**config.mk**
```make
export PLATFORM = ihp-sg13g2
export DESIGN_NAME = ps2_frame_receiver
export DESIGN_NICKNAME = d
export VERILOG_FILES = /design/src/rtl/ps2_pkg.sv /design/src/rtl/ps2_line_filter.sv /design/src/rtl/ps2_frame_receiver.sv
export SDC_FILE = /design/constraint.sdc
export NUM_CORES = 1
export LEC_CHECK = 0
export ABC_AREA = 1
export BUFFER_PORTS_ARGS = -buffer_cell sg13g2_buf_4
export CAP_MARGIN = 10
export CORE_ASPECT_RATIO = 0.7
export CORE_UTILIZATION = 60
export CTS_CLUSTER_SIZE = 6
export DETAILED_ROUTE_END_ITERATION = 8
export PLACE_DENSITY_LB_ADDON = 0.2
export SLEW_MARGIN = 5
export SYNTH_ARGS = -nofsm -noshare
export SYNTH_HDL_FRONTEND = slang
export SYNTH_SLANG_ARGS = --single-unit
```
**constraint.sdc**
```tcl
create_clock -name clk -period 2.55 [get_ports clk]
set_input_delay 0.255 -clock clk [delete_from_list [all_inputs] [get_ports clk]]
set_output_delay 0.255 -clock clk [all_outputs]
set_load 0.03 [all_outputs]
```
**src/rtl/ps2_pkg.sv**
```systemverilog
// ps2_pkg: shared FSM state, error-code and scan-code constants for the PS/2 receiver
package ps2_pkg;
    typedef logic [1:0] state_t;
    localparam state_t IDLE   = 2'd0;
    localparam state_t DATA   = 2'd1;
    localparam state_t PARITY = 2'd2;
    localparam state_t STOP   = 2'd3;
    localparam logic [1:0] ERR_START   = 2'd0;
    localparam logic [1:0] ERR_PARITY  = 2'd1;
    localparam logic [1:0] ERR_STOP    = 2'd2;
    localparam logic [1:0] ERR_TIMEOUT = 2'd3;
    localparam logic [7:0] SC_BREAK = 8'hF0;
    localparam logic [7:0] SC_EXT   = 8'hE0;
endpackage

```
**src/rtl/ps2_line_filter.sv**
```systemverilog
// ps2_line_filter: 2-FF synchroniser followed by a saturating-count glitch filter
module ps2_line_filter #(
    parameter int FILTER_LEN = 8
) (
    input  logic clk,
    input  logic rst,
    input  logic line,
    output logic filt
);
    logic s1, s2;
    logic [7:0] cnt;
    always_ff @(posedge clk) begin
        if (rst) begin
            s1   <= 1'b1;
            s2   <= 1'b1;
            filt <= 1'b1;
            cnt  <= 8'd0;
        end else begin
            s1 <= line;
            s2 <= s1;
            if (s2 == filt) begin
                cnt <= 8'd0;
            end else if (cnt == 8'(FILTER_LEN - 1)) begin
                filt <= s2;
                cnt  <= 8'd0;
            end else begin
                cnt <= cnt + 8'd1;
            end
        end
    end
endmodule

```
**src/rtl/ps2_frame_receiver.sv**
```systemverilog
// ps2_frame_receiver: filtered PS/2 device-to-host frame receiver with error reporting and prefix decode
module ps2_frame_receiver import ps2_pkg::*; #(
    parameter int CLK_FREQ_HZ   = 50_000_000,
    parameter int FILTER_LEN    = 8,
    parameter int TIMEOUT_US    = 200,
    parameter int DECODE_PREFIX = 1
) (
    input  logic       clk,
    input  logic       rst,
    input  logic       ps2_clk,
    input  logic       ps2_data,
    output logic [7:0] ps2_received_data,
    output logic       ps2_received_data_strb,
    output logic       ps2_break,
    output logic       ps2_extended,
    output logic       ps2_frame_err,
    output logic [1:0] ps2_err_code
);
    localparam int TIMEOUT_CYCLES = CLK_FREQ_HZ / 1_000_000 * TIMEOUT_US;
    logic fc, fd, fc_d, fall;
    state_t state;
    logic [2:0] bit_cnt;
    logic [7:0] shreg;
    logic par_ok, break_pend, ext_pend;
    logic [31:0] tcnt;
    logic timeout, start_e, stop_e, par_e, err_now, done, is_brk, is_ext, strb_now;
    logic [1:0] code_now;
    ps2_line_filter #(.FILTER_LEN(FILTER_LEN)) u_clk_filt (.clk(clk), .rst(rst), .line(ps2_clk), .filt(fc));
    ps2_line_filter #(.FILTER_LEN(FILTER_LEN)) u_data_filt (.clk(clk), .rst(rst), .line(ps2_data), .filt(fd));
    assign fall     = fc_d & ~fc;
    // an edge landing on the terminal count takes priority over the timeout
    assign timeout  = (state != IDLE) && !fall && (tcnt == 32'(TIMEOUT_CYCLES));
    assign start_e  = fall && state == IDLE && fd;
    assign stop_e   = fall && state == STOP && !fd;
    assign par_e    = fall && state == STOP && fd && !par_ok;
    assign err_now  = start_e | stop_e | par_e | timeout;
    assign code_now = timeout ? ERR_TIMEOUT : stop_e ? ERR_STOP : par_e ? ERR_PARITY : ERR_START;
    assign done     = fall && state == STOP && fd && par_ok;
    assign is_brk   = (DECODE_PREFIX != 0) && shreg == SC_BREAK;
    assign is_ext   = (DECODE_PREFIX != 0) && shreg == SC_EXT;
    assign strb_now = done && !is_brk && !is_ext;
    always_ff @(posedge clk) begin
        if (rst) begin
            fc_d                   <= 1'b1;
            state                  <= IDLE;
            bit_cnt                <= 3'd0;
            shreg                  <= 8'h00;
            par_ok                 <= 1'b0;
            break_pend             <= 1'b0;
            ext_pend               <= 1'b0;
            tcnt                   <= 32'd0;
            ps2_received_data      <= 8'h00;
            ps2_received_data_strb <= 1'b0;
            ps2_break              <= 1'b0;
            ps2_extended           <= 1'b0;
            ps2_frame_err          <= 1'b0;
            ps2_err_code           <= 2'd0;
        end else begin
            fc_d                   <= fc;
            ps2_received_data_strb <= strb_now;
            ps2_frame_err          <= err_now;
            if (err_now) ps2_err_code <= code_now;
            if (strb_now) begin
                ps2_received_data <= shreg;
                ps2_break         <= break_pend;
                ps2_extended      <= ext_pend;
            end
            break_pend <= (err_now || strb_now) ? 1'b0 : (done && is_brk) ? 1'b1 : break_pend;
            ext_pend   <= (err_now || strb_now) ? 1'b0 : (done && is_ext) ? 1'b1 : ext_pend;
            tcnt       <= (state == IDLE || fall || timeout) ? 32'd0 : tcnt + 32'd1;
            if (timeout) begin
                state <= IDLE;
            end else if (fall) begin
                case (state)
                    IDLE: begin
                        if (!fd) begin
                            state   <= DATA;
                            bit_cnt <= 3'd0;
                        end
                    end
                    DATA: begin
                        shreg   <= {fd, shreg[7:1]};
                        bit_cnt <= bit_cnt + 3'd1;
                        if (bit_cnt == 3'd7) state <= PARITY;
                    end
                    PARITY: begin
                        par_ok <= ^{shreg, fd};
                        state  <= STOP;
                    end
                    default: state <= IDLE;
                endcase
            end
        end
    end
endmodule

```
**ihp-sg13g2_excerpts/config.mk**
```make
# Excerpt of ihp-sg13g2/config.mk
# The design's config.mk overrides what is set with ?=.
export DONT_USE_CELLS += \
sg13g2_lgcp_1 \
sg13g2_sighold \
sg13g2_slgcp_1 \
sg13g2_dfrbp_2
export IO_PLACER_V ?= Metal2
export IO_PLACER_H ?= Metal3
export MIN_ROUTING_LAYER    ?= Metal2
export MAX_ROUTING_LAYER    ?= Metal5
```
**ihp-sg13g2_excerpts/tech.lef**
```lef
# Excerpt of ihp-sg13g2/lef/sg13g2_tech.lef
LAYER Metal2
  TYPE ROUTING ;
  DIRECTION VERTICAL ;
  PITCH 0.48 ;
  WIDTH 0.20 ;
END Metal2
LAYER Metal3
  TYPE ROUTING ;
  DIRECTION HORIZONTAL ;
  PITCH 0.42 ;
  WIDTH 0.20 ;
END Metal3
LAYER Metal4
  TYPE ROUTING ;
  DIRECTION VERTICAL ;
  PITCH 0.48 ;
  WIDTH 0.20 ;
END Metal4
LAYER Metal5
  TYPE ROUTING ;
  DIRECTION HORIZONTAL ;
  PITCH 0.42 ;
  WIDTH 0.20 ;
END Metal5
# Excerpt of ihp-sg13g2/lef/sg13g2_stdcell.lef
SITE CoreSite
  CLASS CORE ;
  SIZE 0.48 BY 3.78 ;
END CoreSite
```
**ihp-sg13g2_excerpts/setRC.tcl**
```tcl
# Excerpt of ihp-sg13g2/setRC.tcl
# kohm/um and pF/um, for estimates until the routed wires are extracted.
set_layer_rc -layer Metal2 -resistance 2.53519E-03 -capacitance 1.69121E-04
set_layer_rc -layer Metal3 -resistance 1.54329E-03 -capacitance 1.82832E-04
set_layer_rc -layer Metal4 -resistance 6.31424E-04 -capacitance 1.66454E-04
set_layer_rc -layer Metal5 -resistance 6.84051E-04 -capacitance 8.57431E-05
set_wire_rc -signal -resistance 2.07259E-03 -capacitance 1.73072E-04
set_wire_rc -clock -resistance 2.48603E-03 -capacitance 1.44812E-04
```
**ihp-sg13g2_excerpts/cells.lib**
```liberty
/* An excerpt, not the whole library; the values are those that the flow read. Cells: for some kinds
   of gate, the type with the most instances after synthesis. Some cells of the worst setup path
   after synthesis are included. Some of that path's arcs have their delay table, with only the
   index points near the path's slews and loads. Everything else is left out. */
/* ihp-sg13g2/lib/sg13g2_stdcell_typ_1p20V_25C.lib */
library (sg13g2_stdcell_typ_1p20V_25C) {
  delay_model : table_lookup;
  capacitive_load_unit (1,pf);
  leakage_power_unit : "1pW";
  time_unit : "1ns";
  voltage_unit : "1V";
  nom_temperature : 25;
  nom_voltage : 1.2;
  operating_conditions (sg13g2_stdcell_typ_1p20V_25C) {
    process : 1;
    temperature : 25;
    voltage : 1.2;
  }
  lu_table_template (TIMING_DELAY_7x7ds1) {
    variable_1 : input_net_transition;
    variable_2 : total_output_net_capacitance;
  }
  cell (sg13g2_and2_1) {
    area : 9.072;
    pin (X) {
      direction : "output";
      function : "(A*B)";
      max_capacitance : 0.3;
      timing () {
        related_pin : "A";
        timing_sense : positive_unate;
        timing_type : combinational;
        cell_rise (TIMING_DELAY_7x7ds1) {
          index_1 ("0.0186, 0.0966, 0.174, 0.3294");
          index_2 ("0.001, 0.0234");
          values ( \
            "0.0662975, 0.135082", \
            "0.0984872, 0.168245", \
            "0.119611, 0.190195", \
            "0.149466, 0.222967" \
          );
        }
      }
    }
    pin (A) {
      direction : "input";
      capacitance : 0.00254256;
    }
    pin (B) {
      direction : "input";
      capacitance : 0.00253612;
    }
  }
  cell (sg13g2_dfrbpq_1) {
    area : 48.9888;
    cell_leakage_power : 510.516;
    pin (Q) {
      direction : "output";
      function : "IQ";
      max_capacitance : 0.3;
      timing () {
        related_pin : "CLK";
        timing_sense : non_unate;
        timing_type : rising_edge;
        cell_rise (TIMING_DELAY_7x7ds1) {
          index_1 ("0.0186, 0.0966");
          index_2 ("0.001, 0.0234");
          values ( \
            "0.156312, 0.221556", \
            "0.193883, 0.259702" \
          );
        }
      }
    }
    pin (CLK) {
      direction : "input";
      capacitance : 0.00276968;
    }
    pin (D) {
      direction : "input";
      capacitance : 0.00141962;
    }
    pin (RESET_B) {
      direction : "input";
      capacitance : 0.00508666;
    }
    ff (IQ,IQN) {
      clear : "RESET_B'";
      clocked_on : "CLK";
      next_state : "D";
    }
  }
  cell (sg13g2_inv_1) {
    area : 5.4432;
    cell_leakage_power : 63.0032;
    pin (Y) {
      direction : "output";
      function : "!(A)";
      max_capacitance : 0.3;
    }
    pin (A) {
      direction : "input";
      capacitance : 0.00286745;
    }
  }
  cell (sg13g2_nand2_1) {
    area : 7.2576;
    cell_leakage_power : 81.2456;
    pin (Y) {
      direction : "output";
      function : "!(A*B)";
      max_capacitance : 0.3;
    }
    pin (A) {
      direction : "input";
      capacitance : 0.00288593;
    }
    pin (B) {
      direction : "input";
      capacitance : 0.00297812;
    }
  }
  cell (sg13g2_nand4_1) {
    area : 10.8864;
    pin (Y) {
      direction : "output";
      function : "!(A*B*C*D)";
      max_capacitance : 0.3;
      timing () {
        related_pin : "A";
        timing_sense : negative_unate;
        timing_type : combinational;
        cell_fall (TIMING_DELAY_7x7ds1) {
          index_1 ("0.0966, 0.174, 0.3294");
          index_2 ("0.001, 0.0234, 0.039");
          values ( \
            "0.0832838, 0.269501, 0.392465", \
            "0.101703, 0.302745, 0.426483", \
            "0.128065, 0.362824, 0.492718" \
          );
        }
      }
    }
    pin (A) {
      direction : "input";
      capacitance : 0.00287103;
    }
    pin (B) {
      direction : "input";
      capacitance : 0.00301034;
    }
    pin (C) {
      direction : "input";
      capacitance : 0.00302907;
    }
    pin (D) {
      direction : "input";
      capacitance : 0.00299934;
    }
  }
  cell (sg13g2_nor2_1) {
    area : 7.2576;
    cell_leakage_power : 82.9235;
    pin (Y) {
      direction : "output";
      function : "!(A+B)";
      max_capacitance : 0.3;
      timing () {
        related_pin : "B";
        timing_sense : negative_unate;
        timing_type : combinational;
        cell_fall (TIMING_DELAY_7x7ds1) {
          index_1 ("0.0186, 0.0966");
          index_2 ("0.001, 0.0234");
          values ( \
            "0.0219387, 0.0737406", \
            "0.0431965, 0.119781" \
          );
        }
      }
    }
    pin (A) {
      direction : "input";
      capacitance : 0.00304068;
    }
    pin (B) {
      direction : "input";
      capacitance : 0.00291906;
    }
  }
}
```
---- Yosys cells after proc, flatten, opt, wreduce, memory -nomap -nowiden ----
Index checks and enable logic that the tools add are counted.
word-level totals
  flip-flop bits (word level) ............. 85
  input bits .............................. 4
  output and inout bits ................... 14
  word-level logic and storage cells ...... 91
operators by class
  add/subtract/negate cells ............... 4
  equal/unequal tests ..................... 13
  multiplexer cells ....................... 8
  bitwise operators ....................... 8
  reduce and logical (&&, ||, !) cells .... 36
operators with widths
  kind                                                                number
  32-bit by 1-bit adder with 32-bit output (second input constant)    1
  32-bit by 14-bit == test with 1-bit output (second input constant)  1
  8-bit by 1-bit adder with 8-bit output (second input constant)      2
  8-bit by 3-bit == test with 1-bit output (second input constant)    2
  8-bit == test (second input constant)                               2
  1-bit logical AND                                                   13
  3-bit AND reduction                                                 3
  9-bit XOR reduction                                                 1
  2-bit two-way mux                                                   4
  2-bit case mux with 3 select lines                                  1
  3-bit case mux with 2 select lines                                  1
  2-bit OR reduction                                                  3
  3-bit OR reduction                                                  2
  1-bit zero test                                                     5
  2-bit == test (second input constant)                               2
  2-bit != test (second input constant)                               2
  1-bit NOT                                                           4
  2-bit AND reduction                                                 2
  4-bit AND reduction                                                 1
  2-bit nonzero test                                                  2
  3-bit by 1-bit adder with 3-bit output (second input constant)      1
  3-bit == test (second input constant)                               1
  1-bit logical OR                                                    3
  3-bit two-way mux                                                   1
  6 further kinds                                                     9

---- Depth between registers and ports, before layout ----
  depth in word-level cells ............... 9
  gate-level depth with buffers ........... 13

---- Modules after synthesis ----
From an unflattened synthesis, not the netlist that was laid out.
unflattened totals
  cells, all modules ...................... 452
  area, all modules ....................... 7156.0 sq um
modules (own cells, without submodules)
  module                         times used  cells each  area an instance (sq um)
  ps2_frame_receiver             1           344         5365.2
  ps2_line_filter (u_clk_filt)   1           53          896.3
  ps2_line_filter (u_data_filt)  1           55          894.5

---- Least setup slack after synthesis ----
No wires, ideal clock.
  kind .................................... register -> register
  start ................................... reg tcnt[0]
  end ..................................... reg tcnt[30]
  setup time .............................. 0.119 ns
  arrival ................................. 1.763 ns
  required time ........................... 2.431 ns
  setup slack ............................. 0.668 ns
  cell stages (with the launch flop) ...... 14
  buffers on the path ..................... 0
  cell sequence ........................... dfrbpq_1 > nand2_2 > nor3_2 > nand4_1 > nor3_2 > nand4_1 > nor3_2 > nand4_1 > nor3_2 > nand3_1 > nor3_2 > and2_1 > nor2_1 > nor2_2
on the way
  word-level cells in the longest chain between the ends .. 4
  elaborated cells between the ends (all ways) .. 5
ends and longest elaborated chain
  what                                                                                              line                      text
  start: declaration                                                                                ps2_frame_receiver.sv:25  logic [31:0] tcnt;
  start signal: assignment                                                                          ps2_frame_receiver.sv:70  tcnt <= (state == IDLE || fall || timeout) ? 32'd0 : tcnt + 32'd1;
  parallel branches: the longest is 4 deep, another holds 32-bit by 1-bit adder with 32-bit output  -
Several ways; the timed one is not identified.
A chain may end at the register's enable or synchronous reset.

---- Worst setup path after layout ----
  start ................................... reg tcnt[0]
  end ..................................... reg tcnt[31]
The elaborated chain is that of the path after synthesis.

---- The excerpt's cells in the synthesized netlist ----
cells by type
  library cell      number  total area (sq um)
  dfrbpq_1          85      4164.0
  inv_1             69      375.6
  nor2_1            68      493.5
  nand2_1           46      333.8
  nand4_1           6       65.3
  and2_1            6       54.4
  other types (19)  162     1587.6
  total             442     7074.3

---- Worst setup path after synthesis, arc by arc ----
No wires, ideal clock.
start of the path
  kind .................................... register -> register
  launch clock arrival .................... 0.0000 ns
arc by arc
  library cell  arc       edges         input transition (ns)  fanout  load capacitance (pF)  cell delay (ns)  output arrival (ns)
  dfrbpq_1      CLK -> Q  rise -> rise  0.0000                 3       0.0117                 0.1785           0.1785
  nand2_2       A -> Y    rise -> fall  0.0583                 3       0.0111                 0.0628           0.2413
  nor3_2        C -> Y    fall -> rise  0.0514                 4       0.0118                 0.1055           0.3468
  nand4_1       A -> Y    rise -> fall  0.1132                 3       0.0111                 0.1723           0.5191
  nor3_2        C -> Y    fall -> rise  0.1647                 4       0.0118                 0.1357           0.6548
  nand4_1       A -> Y    rise -> fall  0.1285                 3       0.0111                 0.1772           0.8321
  nor3_2        C -> Y    fall -> rise  0.1669                 4       0.0118                 0.1362           0.9683
  nand4_1       A -> Y    rise -> fall  0.1288                 2       0.0082                 0.1529           1.1212
  nor3_2        C -> Y    fall -> rise  0.1391                 3       0.0088                 0.1154           1.2366
  nand3_1       A -> Y    rise -> fall  0.1081                 4       0.0139                 0.1586           1.3952
  nor3_2        C -> Y    fall -> rise  0.1455                 5       0.0177                 0.1600           1.5552
  and2_1        A -> X    rise -> rise  0.1594                 2       0.0060                 0.1314           1.6865
  nor2_1        B -> Y    rise -> fall  0.0425                 1       0.0055                 0.0403           1.7268
  nor2_2        B -> Y    fall -> rise  0.0333                 1       0.0014                 0.0362           1.7630
end of the path
  arrival ................................. 1.7630 ns
  required time ........................... 2.4315 ns
  setup slack ............................. 0.6684 ns

==> reports/results.env <==
DIEWIDTH_UM=165
METAL2_LENGTH_UM=5320
ANTENNA_CELLS=0
CLOCK_SKEW_PS=9.39
CTS.REPAIR.RESIZED=0
POSTLAYOUTCELLAREA_MM2=0.00839
FMAXACHIEVABLE_GHz=0.443
POST-ROUTE-DRC-COUNT=0
POST_CTS_SETUP_REPAIR_BUFS=0
HTREEDEPTH=4
LAYOUT_SETUP_WS_PS=292
CLOCK_TREE.BUFFER_DEPTH=2
SYNTH_WARNINGS=1
MAX_CAP_VIOLATIONS=0
PLACED_AREA_MM2=0.00794
VIOLATIONS_IN_THE_FINAL_REPORTS='fanout limit'
SYNTHMOSTINSTANTIATEDCELL='dfrbpq_1'
NNETSFINAL=567
RUN_STATUS='finished with violations'
FIN_CRIT_SH=0.886
SLEW_HEADROOM=0.885
TOTAL_CLOCK_BUFFERS_CREATED_BY_CTS=17
FINAL_LAYOUT_SIZE_SUFFIX_GT1_FRAC=0.0769
FINALMAXSLEWVIOLATIONS=0
WIRE_PER_INST_UM=17.4
CLKSLEWWORSTSETUPHOLDPATHS_PS=40
NUM_VIAS=2978
GRT-OVFL-TOTAL=0
REPLACE_CONGESTION=0.453
HOLD_PATH_CLASS='in -> reg'
SYNTH.DISTINCT_CELLS=25
CELL_CHOSEN_FOR_THE_CLOCK_ROOT='buf_4'
CTS.SINKS=85
END_KIND='register'
CP.ARRIVAL_PS=2470
INITIAL_UTILIZATION=0.630
SETUP_CRIT_START_KIND='register'
AREA_GROWTH_PCT=18.6
GRT_PASS1_VIAS=3065
ROUTED-WL-METAL4_UM=198
FP.DIEH_UM=126
CRITICAL_PATH.MAX_FANOUT=5
GRT_MAX_DEGREE=17
DOMINANTREGCELLSYNTH='dfrbpq_1'
MAX_FANOUT_VIOLATION_COUNT=1
CRITPATHREQUIREDTIME_PS=2760
POSTSYNTHCELLCOUNT=442
P_LEAK_uW=0.217
TIMING_WORST_SETUP_PATH_TYPE='reg -> reg'
GLOBAL_ROUTE.USAGE.TOTAL=0.0713
POST-ROUTE-UTIL=0.747
POWER_DENSITY_mW_PER_MM2=316
NUMBER_OF_ANTENNA_VIOLATIONS_AT_THE_FIRST_CHECK_IN_GLOBAL_ROUTING=0
WORST_PIN_SLEW_PS=288
PERIOD_MINUS_SLACK_PS=2260
PORTBUFFERS=17
SETUP-TNS-FINAL_PS=0
YOSYS-TOP-CELLS-COUNT='85 x dfrbpq_1, 69 x inv_1, 68 x nor2_1'
YOSYS-TOP-CELLS-AREA='dfrbpq_1 59%, nor2_1 7.0%, nor3_1 5.6%'
POST-SYNTH-TOP-AREA-FRACTION=0.589
METAL3_WIRE_LEN_UM=4420
CLK-INSERTION-DELAY-LATE_PS=340
PLACEMENT.SETUP.WORST_SLACK_PS=372
IRDROPWORSTVDD_uV=4430
SYNTH_TOP_AREA_CELL='dfrbpq_1'
NUM_IO_PINS=18
DETAILEDPLACEMENTHPWL_UM=7750
TOTAL_CHIP_POWER_uW=2650
TRITONCTS='built'
TAP-CELL-COUNT=0
REPORT.FINAL.HOLD_VIOL_COUNT=0
DRT_ITER0_DRC=97
DIE_AREA_MM2=0.0207
POST_CTS_HOLD_BUFFER_COUNT=0
SETUP_VIOL=0
YS_FF_LATCH=85
DRT-PASS1-ITER-COUNT=4
UNREPAIRED_SETUP_ENDPOINTS_AFTER_GLOBAL_ROUTING='no'
POSTROUTEANTENNANETS=0
SYN_AREA_MM2=0.00707
POSTSYNTHAREAPERCELL_UM2=16.0
PLACEMENTROWS=23
VIA_PER_INST=5.21
SYNTH_SEQ_AREA_SHARE=0.589
DRT_WL_TOTAL_UM=9940
NFILLCELLS=504
GRT_PASS1_WL_UM=16900
CORE_BOX_AREA_MM2=0.0112
## worst paths after layout
check / from / end / slack [ps] / cells after the start
worst min-delay path: ps2_data / u_data_filt.s1 / 80 / 2
worst max-delay path: tcnt[0] / tcnt[31] / 290 / 13
worst max register to register: tcnt[0] / tcnt[31] / 290 / 13
worst min register to register: u_clk_filt.cnt[0] / u_clk_filt.cnt[0] / 270 / 1
## sequential cells by signal (all words and copies together) (netlist names), 2 cells and up
name / cells
tcnt: 32
ps2_received_data: 8
shreg: 8
u_clk_filt.cnt: 8
u_data_filt.cnt: 8
bit_cnt: 3
ps2_err_code: 2
state: 2
## critical path, stage by stage, from the launching register on
cell,delay [ps]
dfrbpq_1,200
nand2_2,80
nor3_2,130
nand4_1,200
nor3_2,180
nand4_1,230
nor3_2,170
nand4_1,200
nor3_2,140
nand3_1,190
nor3_2,200
nand2_2,90
nand2b_2,40
nor2b_1,90
## cell type report
| type | instances | area [um2] | share of cell area |
|---|---|---|---|
| tie cells | 85 | 617 | 0.0735 |
| repair buffers | 27 | 319 | 0.0381 |
| flip-flops and latches | 85 | 4160 | 0.496 |
| inverters | 70 | 383 | 0.0456 |
| multi-input cells | 277 | 2450 | 0.293 |
| clock inverters | 11 | 59.9 | 0.00714 |
| clock buffers | 17 | 392 | 0.0467 |
## where the power goes
group	internal [uW]	switching (uW)	total, uW
clock	486	338	825
combinational	5.75	23.8	29.6
sequential	1790	0.952	1790
total	2280	363	2650
## cell families after synthesis
logic type	after synthesis	share of synthesized area
other	1	0.00103
buffers and inverters	79	0.0633
XOR/XNOR	11	0.0226
AO/OA/AOI/OAI	53	0.0685
flip-flops	85	0.589
AND/OR/NAND/NOR	213	0.256
## through the flow
stage / cells / hold slack [ps]
2_1_floorplan: 526 / 246
3_5_place_dp: 544 / 257
5_1_grt: 572 / 40.3
6_report: 572 / 78.5
3_3_place_gp: 544 / 254
4_1_cts: 572 / 62.0
## cell usage in the layout, fill, tap and decap left out, types with 2 or more instances in the layout
cell type	instances
nor3_1	44
xnor2_1	7
and2_1	6
o21ai_1	27
nor2b_1	9
nand2_2	2
nor4_1	9
tiehi	85
and4_1	2
a21oi_1	25
inv_1	80
nand3_1	7
nand2_1	46
nand4_1	6
nor2_1	68
nor3_2	5
dfrbpq_1	85
buf_8	16
buf_4	18
buf_1	10
xor2_1	4
nand2b_1	6
## routing by layer
layer / vias up / track usage / share of wire
Metal1: 1657 / - / -
Metal2: 1270 / 0.171 / 0.54
Metal3: 51 / 0.119 / 0.44
Metal4: 0 / 0.000657 / 0.020
Metal5: - / 0 / 0
Note: power is estimated with default switching activity, not from simulation.
